`config.mk`:
```
export PLATFORM = ihp-sg13g2
export DESIGN_NAME = conv_layer_sequencer
export DESIGN_NICKNAME = d
export VERILOG_FILES = /design/src/rtl/conv_seq_pkg.sv /design/src/rtl/conv_layer_sequencer.sv
export SDC_FILE = /design/constraint.sdc
export NUM_CORES = 2
export LEC_CHECK = 0
export ABC_CLOCK_PERIOD_IN_PS = 1700
export BUFFER_PORTS_ARGS = -buffer_cell sg13g2_buf_1
export CAP_MARGIN = 40
export CORE_AREA = 25 25 577 580
export CTS_CLUSTER_SIZE = 5
export DETAILED_ROUTE_END_ITERATION = 6
export DIE_AREA = 0 0 602 605
export GPL_TIMING_DRIVEN = 1
export SLEW_MARGIN = 20
export SYNTH_ARGS = -nofsm -noshare
export SYNTH_HDL_FRONTEND = slang
export SYNTH_SLANG_ARGS = --single-unit
```
`constraint.sdc`:
```
create_clock -name clk -period 1.7 [get_ports clk]
set_input_delay 0.34 -clock clk [delete_from_list [all_inputs] [get_ports clk]]
set_output_delay 0.34 -clock clk [all_outputs]
set_load 0.02 [all_outputs]
```
`src/rtl/conv_seq_pkg.sv`:
```
// Shared types for the conv layer sequencer: FSM state encoding and the
// output-channel index width helper.
package conv_seq_pkg;

  typedef enum logic [2:0] {
    IDLE      = 3'd0,
    FETCH     = 3'd1,
    WAIT_W    = 3'd2,
    RUN       = 3'd3,
    WRITE     = 3'd4,
    CLEAR     = 3'd5,
    CLEAR_ERR = 3'd6,
    DONE      = 3'd7
  } seq_state_t;

  // Never zero, so a single-channel layer still gets a 1-bit index port.
  function automatic int oc_idx_w(input int oc);
    return (oc > 1) ? $clog2(oc) : 1;
  endfunction

endpackage

```
`src/rtl/conv_layer_sequencer.sv`:
```
// Runs one binary conv layer channel by channel on a shared core: fetch weights,
// run the core under a watchdog, store the output map, then clear the core.
module conv_layer_sequencer
  import conv_seq_pkg::*;
#(
  parameter int IC           = 8,
  parameter int OC           = 8,
  parameter int IMG_OUT_SIZE = 28,
  parameter int WA_W         = 8,
  parameter int TIMEOUT      = 64
) (
  input  logic                                   clk,
  input  logic                                   rst,
  input  logic                                   start,
  input  logic [WA_W-1:0]                        wt_base,
  output logic                                   busy,
  output logic                                   done,
  output logic                                   error,
  output logic                                   wt_rd_en,
  output logic [WA_W-1:0]                        wt_addr,
  input  logic [IC*9-1:0]                        wt_rdata,
  output logic                                   core_en,
  output logic [IC*9-1:0]                        core_weights,
  input  logic                                   core_done,
  input  logic [IMG_OUT_SIZE*IMG_OUT_SIZE-1:0]   core_img,
  output logic                                   fm_wr_en,
  output logic [oc_idx_w(OC)-1:0]                fm_wr_addr,
  output logic [IMG_OUT_SIZE*IMG_OUT_SIZE-1:0]   fm_wr_data
);

  localparam int WW    = IC * 9;
  localparam int IMG_W = IMG_OUT_SIZE * IMG_OUT_SIZE;
  localparam int OC_W  = oc_idx_w(OC);
  localparam int WD_W  = $clog2(TIMEOUT + 1);

  seq_state_t       state_q, state_d;
  logic [WA_W-1:0]  base_q, base_d;
  logic [OC_W-1:0]  oc_q, oc_d;
  logic [WD_W-1:0]  wdog_q, wdog_d;
  logic             error_q, error_d;
  logic             busy_q, busy_d;
  logic             done_q, done_d;
  logic             wt_rd_en_q, wt_rd_en_d;
  logic [WA_W-1:0]  wt_addr_q, wt_addr_d;
  logic             core_en_q, core_en_d;
  logic [WW-1:0]    core_weights_q, core_weights_d;
  logic             fm_wr_en_q, fm_wr_en_d;
  logic [OC_W-1:0]  fm_wr_addr_q, fm_wr_addr_d;
  logic [IMG_W-1:0] fm_wr_data_q, fm_wr_data_d;

  logic             last_ch_s;
  logic             wdog_exp_s;

  assign last_ch_s  = (oc_q == OC_W'(OC - 1));
  assign wdog_exp_s = (wdog_q == WD_W'(TIMEOUT - 1));

  // State register
  always_ff @(posedge clk) begin
    if (rst) begin
      state_q <= IDLE;
    end else begin
      state_q <= state_d;
    end
  end

  // Next-state logic; core_done outranks the watchdog in RUN
  always_comb begin
    state_d = state_q;
    case (state_q)
      IDLE:      if (start) state_d = FETCH; else state_d = IDLE;
      FETCH:     state_d = WAIT_W;
      WAIT_W:    state_d = RUN;
      RUN: begin
        if (core_done)       state_d = WRITE;
        else if (wdog_exp_s) state_d = CLEAR_ERR;
        else                 state_d = RUN;
      end
      WRITE:     state_d = CLEAR;
      CLEAR:     if (last_ch_s) state_d = DONE; else state_d = FETCH;
      CLEAR_ERR: state_d = DONE;
      DONE:      state_d = IDLE;
      default:   state_d = IDLE;
    endcase
  end

  // Datapath: base/channel/watchdog bookkeeping, weight and map captures, sticky error
  always_comb begin
    base_d         = base_q;
    oc_d           = oc_q;
    wdog_d         = wdog_q;
    error_d        = error_q;
    core_weights_d = core_weights_q;
    fm_wr_data_d   = fm_wr_data_q;
    case (state_q)
      IDLE: begin
        if (start) begin
          base_d  = wt_base;
          oc_d    = '0;
          error_d = 1'b0;
        end else begin
          base_d  = base_q;
        end
      end
      WAIT_W: begin
        core_weights_d = wt_rdata;
        wdog_d         = '0;
      end
      RUN: begin
        wdog_d = wdog_q + WD_W'(1);
        if (core_done)       fm_wr_data_d = core_img;
        else if (wdog_exp_s) error_d      = 1'b1;
        else                 error_d      = error_q;
      end
      CLEAR: begin
        if (last_ch_s) oc_d = oc_q;
        else           oc_d = oc_q + OC_W'(1);
      end
      default: base_d = base_q;
    endcase
  end

  // Output decode from the upcoming state so every strobe leaves a flop aligned with its state
  always_comb begin
    busy_d     = (state_d != IDLE) && (state_d != DONE);
    done_d     = (state_d == DONE);
    wt_rd_en_d = (state_d == FETCH);
    core_en_d  = (state_d == RUN);
    fm_wr_en_d = (state_d == WRITE);
    if (state_d == FETCH) wt_addr_d = base_d + WA_W'(oc_d);
    else                  wt_addr_d = wt_addr_q;
    if (state_d == WRITE) fm_wr_addr_d = oc_q;
    else                  fm_wr_addr_d = fm_wr_addr_q;
  end

  // Datapath and output registers
  always_ff @(posedge clk) begin
    if (rst) begin
      base_q         <= '0;
      oc_q           <= '0;
      wdog_q         <= '0;
      error_q        <= 1'b0;
      busy_q         <= 1'b0;
      done_q         <= 1'b0;
      wt_rd_en_q     <= 1'b0;
      wt_addr_q      <= '0;
      core_en_q      <= 1'b0;
      core_weights_q <= '0;
      fm_wr_en_q     <= 1'b0;
      fm_wr_addr_q   <= '0;
      fm_wr_data_q   <= '0;
    end else begin
      base_q         <= base_d;
      oc_q           <= oc_d;
      wdog_q         <= wdog_d;
      error_q        <= error_d;
      busy_q         <= busy_d;
      done_q         <= done_d;
      wt_rd_en_q     <= wt_rd_en_d;
      wt_addr_q      <= wt_addr_d;
      core_en_q      <= core_en_d;
      core_weights_q <= core_weights_d;
      fm_wr_en_q     <= fm_wr_en_d;
      fm_wr_addr_q   <= fm_wr_addr_d;
      fm_wr_data_q   <= fm_wr_data_d;
    end
  end

  assign busy         = busy_q;
  assign done         = done_q;
  assign error        = error_q;
  assign wt_rd_en     = wt_rd_en_q;
  assign wt_addr      = wt_addr_q;
  assign core_en      = core_en_q;
  assign core_weights = core_weights_q;
  assign fm_wr_en     = fm_wr_en_q;
  assign fm_wr_addr   = fm_wr_addr_q;
  assign fm_wr_data   = fm_wr_data_q;

endmodule

```
Yosys cells after proc, flatten, opt, wreduce, memory -nomap -nowiden
Cells that the tools add are included.

storage, ports and cells
  bits in registers = 894
  input port bits = 868
  output and inout bits = 873
  word-level logic and storage cells = 56

cells by class
  add/subtract/negate cells = 3
  equality and inequality tests = 17
  muxes and demuxes = 15
  reductions and logical operators = 7

operators with widths
  cell                                                  count
  one-hot mux 3 bit (8 select lines)                    1
  equality test 3 bit (second input constant)           7
  two-way mux 8 bit                                     2
  two-way mux 3 bit                                     5
  one-hot mux 7 bit (2 select lines)                    1
  equality test 3 x 2 -> 1 bit (second input constant)  3
  adder 8 x 3 -> 8 bit                                  1
  adder 7 x 1 -> 7 bit (second input constant)          1
  equality test 7 x 6 -> 1 bit (second input constant)  1
  equality test 3 x 1 -> 1 bit (second input constant)  2
  inequality test 2 bit (second input constant)         3
  one-hot mux 3 bit (2 select lines)                    1
  two-way mux 1 bit                                     4
  AND reduction 4 bit                                   1
  nonzero test 2 bit                                    2
  adder 3 x 1 -> 3 bit (second input constant)          1
  zero test 3 bit                                       1
  inequality test 3 bit (second input constant)         1
  nonzero test 3 bit                                    1
  one-hot mux 1 bit (2 select lines)                    1
  AND reduction 2 bit                                   1
  logical AND 1 bit                                     1

Logic depth before layout (Yosys ltp)
  depth after elaboration = 6
  mapped depth = 11
  depth with buffers taken out = 7

Least setup slack after synthesis
No wires, ideal clock.

  kind = input -> register
  start point = in start
  end point = reg wt_addr_q[5], in the netlist wt_addr[5]
  arrival time = 1.396 ns
  required time = 1.576 ns
  slack = 0.180 ns
  stages on the path = 9
  path buffers = 2
  cells stage by stage = nand2b_1 -> o21ai_1 -> a221oi_1 -> or4_1 -> buf_8 -> a22oi_1 -> buf_4 -> nor4_2 -> or4_1

between the ends
  longest elaborated chain between the ends = 3
  elaborated cells between the ends (all ways) = 8

ends and longest elaborated chain
  item                                                                         line                         RTL
  start, declared                                                              conv_layer_sequencer.sv:14   input logic start,
  two-way mux 3 bit, or another cell as far along                              conv_layer_sequencer.sv:96   if (start) begin
  one-hot mux 3 bit (2 select lines), or another cell as far along             conv_layer_sequencer.sv:94   case (state_q)
  adder 8 x 3 -> 8 bit / equality test 3 x 1 -> 1 bit (equally long branches)  conv_layer_sequencer.sv:129  if (state_d == FETCH) wt_addr_d = base_d + WA_W'(oc_d);
  end signal, assigned                                                         conv_layer_sequencer.sv:159  wt_addr_q <= wt_addr_d;
  end, declared                                                                conv_layer_sequencer.sv:44   logic [WA_W-1:0] wt_addr_q, wt_addr_d;

Several ways; a longest one is shown, not always the timed one.
A chain may end at the register's enable or synchronous reset.

Worst setup path in the final report
  start point = reg state_q[2]
  end point = reg wt_addr_q[6], in the netlist wt_addr[6]

between the ends
  longest elaborated chain between the ends = 3
  elaborated cells between the ends (all ways) = 13

ends and longest elaborated chain
  item                                                                         line                                                    RTL
  start, declared                                                              conv_layer_sequencer.sv:36                              seq_state_t state_q, state_d;
  start signal, assigned                                                       conv_layer_sequencer.sv:62                              state_q <= state_d;
  equality test 3 bit, or another cell as far along                            conv_layer_sequencer.sv:69, conv_layer_sequencer.sv:94
  one-hot mux 3 bit (2 select lines), or another cell as far along             conv_layer_sequencer.sv:94
  adder 8 x 3 -> 8 bit / equality test 3 x 1 -> 1 bit (equally long branches)  conv_layer_sequencer.sv:129

Several ways; a longest one is shown, not always the timed one.

==> flow_summary.json <==
{
  "drv_fanout": 1,
  "setup_viol": 0,
  "die_x_um": 602,
  "die_h_um": 605,
  "ant_nets": 0,
  "crit_buf_inv": 2,
  "layout_common_cells": "buf_1 (2,148), nand2_1 (1,740), dfrbpq_1 (894), tiehi (894), a21oi_1 (873)",
  "synth.distinct_cells": 38,
  "syn_area_per_cell_um2": 17.3,
  "dpl_cell_area_mm2": 0.0903,
  "p_sw_share_pct": 17.7,
  "synth_compound_area_share_pct": 11.9,
  "grt_antenna_before_repair": 7,
  "max_freq_ghz": 0.625,
  "status": "finished with violations",
  "clock-sinks": 894,
  "hold_ws_ns": 0.111,
  "drv_cap": 0,
  "hp-class": "primary input to register",
  "ys_warn_count": 1,
  "synth_seq_cells": 894,
  "clkTransAtPathRegs_ns": 0.02,
  "synthXorXnorAreaFrac_pct": 0.105,
  "rows": 146,
  "vias": 45300,
  "drc": 0,
  "yosys.area_share.simple_pct": 19.8,
  "post-route-period-util_pct": 94.0,
  "portBuffers": 1740,
  "start_kind": "register",
  "p_per_area_mw_per_mm2": 547,
  "grt_max_degree": 17,
  "clk_latency_ns": 0.44,
  "cp_top_family": "compound AO/OA/AOI/OAI gates",
  "hpwl_mm": 280,
  "nNetsFinal": 8762,
  "critPathCaptureType": "register",
  "synth_comb_area_leader": "simple AND/OR/NAND/NOR gates",
  "worstMarginPinSlew_ns": 0.341,
  "wirelength_mm": 342,
  "max_stage_delay_ns": 0.25,
  "cp_slowest_cell": "or4_1",
  "grt_pass1_wl_mm": 450,
  "total_power_mw": 62.7,
  "grt_pass1_vias": 44500,
  "p_sw_mw": 11.1,
  "io_pins": 1741,
  "crit_chain": "buf_2, nand2b_1, o21ai_1, a221oi_1, or4_1, buf_1, a22oi_1, mux2_1, o21ai_1",
  "clock_path_buffers": 4,
  "drive_gt1_share_pct": 5.16,
  "antenna_cells": 0,
  "cts_inserted_buffers": 228,
  "synth_area_mm2": 0.0688,
  "dp.cells": 6852,
  "postLayoutCoreUtil_pct": 37.6,
  "htree_levels": 5,
  "final_area_mm2": 0.115,
  "seq_power_share_pct": 46.8,
  "ir_drop_v": 0.0139,
  "critical_path_class": "register to register",
  "synth_cells": 3978,
  "max_slew_margin_pct": 86.4,
  "syn_to_final_growth_pct": 66.5,
  "ys.flop_type": "dfrbpq_1",
  "clockPowerShare_pct": 46.6,
  "layout_commonest_cell": "buf_1",
  "first_pass_iters": 7,
  "cp.required_ns": 2.01,
  "path_max_fanout": 8,
  "slew_violations": 0,
  "wire_per_inst_um": 43.3,
  "crit_top_cell": "o21ai_1",
  "stdcell_count": 7906,
  "rsz0062_at_grt": "true",
  "ys_seq_area_share_pct": 63.7,
  "nWellTaps": 0,
  "muxShareOfSynthArea_pct": 0.211,
  "dieArea_mm2": 0.364,
  "via_per_inst": 5.73,
  "p_leak_nw": 12800,
  "grt.overflow.total": 0,
  "grtUsageTotal_pct": 11.6,
  "finClkSkew_ns": 0.0132,
  "cts_root_buf": "buf_16",
  "power_frac_comb_pct": 6.6,
  "cts_tree": "done",
  "core_mm2": 0.304,
  "violations": "max-fanout violations",
  "place_congestion": 0.719,
  "drtIter0Drc": 4270,
  "finalHoldViolations": 0,
  "p_int_mw": 51.6,
  "initial_core_util_pct": 22.6,
  "fin_crit_ns": 1.60,
  "cp.arrival_ns": 1.91
}
## cells in the mapped netlist, drive strengths merged (2+ instances only)
| library cell | count | area [um2] |
|---|---|---|
| a22oi | 7 | 75.9 |
| xnor2 | 2 | 29.0 |
| nand2 | 1742 | 12600 |
| or2 | 4 | 36.3 |
| nor2b | 3 | 27.2 |
| or4 | 3 | 43.5 |
| nand2b | 5 | 50.8 |
| a21o | 2 | 25.4 |
| nand3b | 4 | 50.8 |
| buf | 316 | 2880 |
| a221oi | 5 | 72.6 |
| inv | 10 | 58.1 |
| and3 | 8 | 102 |
| xor2 | 3 | 43.5 |
| o21ai | 12 | 109 |
| nor3 | 14 | 134 |
| nand3 | 11 | 99.8 |
| nor2 | 31 | 232 |
| a21oi | 873 | 7920 |
| and2 | 9 | 83.5 |
| and4 | 2 | 29.0 |
| dfrbpq | 894 | 43800 |
| nand4 | 7 | 76.2 |
| mux2 | 8 | 145 |
## registers in the layout, summed over array words and instances, names as in the netlist
register      count
wt_addr           8
base_q            8
core_weights     72
oc_q              3
core_en           1
wt_rd_en          1
wdog_q            7
error             1
fm_wr_addr        3
fm_wr_data      784
busy              1
state_q           3
fm_wr_en          1
done              1
## tightest hold or removal path, cell delays in order
cell and delay, ns:
buf_1 0.08, nand2_1 0.04, a21oi_1 0.05
## power by group through the flow
stage / clock, mW / combinational (mW) / sequential [mW]
6_report: 29.2 / 4.15 / 29.3
5_1_grt: 30.2 / 4.43 / 29.3
4_1_cts: 29.2 / 4.00 / 29.3
3_5_place_dp: 0 / 2.74 / 29.5
3_3_place_gp: 0 / 2.73 / 29.5
2_1_floorplan: 0 / 1.03 / 29.7
## worst paths after layout
check | startpoint | to | slack [ns] | cells after the start
worst max-delay path | state_q[2] | wt_addr[6] | 0.10 | 9
worst min-delay path | core_img[413] | fm_wr_data[413] | 0.11 | 3
worst max register to register | state_q[2] | wt_addr[6] | 0.10 | 9
worst min register to register | fm_wr_data[116] | fm_wr_data[116] | 0.29 | 2
## logic make-up (layout without fill, tap and decap cells)
group,after synthesis,after routing
compound gates,899,899
xor+xnor,5,5
buf+inv,326,3361
flops,894,894
mux,8,8
other cells,1,894
simple gates,1845,1845
## area by class of cell
class / count / area, um2
fillers: 18500 / 190000
repair buffers: 3109 / 31200
clock inverters: 1 / 5.44
clock buffers: 241 / 10900
inverters: 10 / 58.1
tie cells: 894 / 6490
multi-input cells: 2757 / 22100
flip-flops and latches: 894 / 43800
## layer usage
metal,GRT usage [%],routed length (um),up-vias,share of wire (%)
Metal1,-,-,20700,-
Metal2,27.8,167000,21900,49
Metal3,17.9,146000,2625,43
Metal4,1.52,25900,108,7.6
Metal5,0.281,2920,-,0.85
## metrics by stage
| stage | setup slack (ns) | setup TNS, ns |
|---|---|---|
| floorplan | 0.180 | 0 |
| CTS | 0.0310 | 0 |
| detailed placement | -0.318 | -47.02 |
| finish | 0.101 | 0 |
| global route | -0.0523 | -0.122 |
| global placement | -0.158 | -13.63 |
## what timing repair did
| action | in CTS | in global routing |
|---|---|---|
| pin swaps | 0 | 3 |
| hold buffers | 805 | 1 |
| hold endpoints to repair | 805 | 1 |
| endpoints found under the setup margin | 188 | 110 |
| setup buffers | 3 | 3 |
| gates cloned | 0 | 0 |
| resized for setup | 2 | 13 |
No activity file was read; power rests on OpenSTA's default activity.
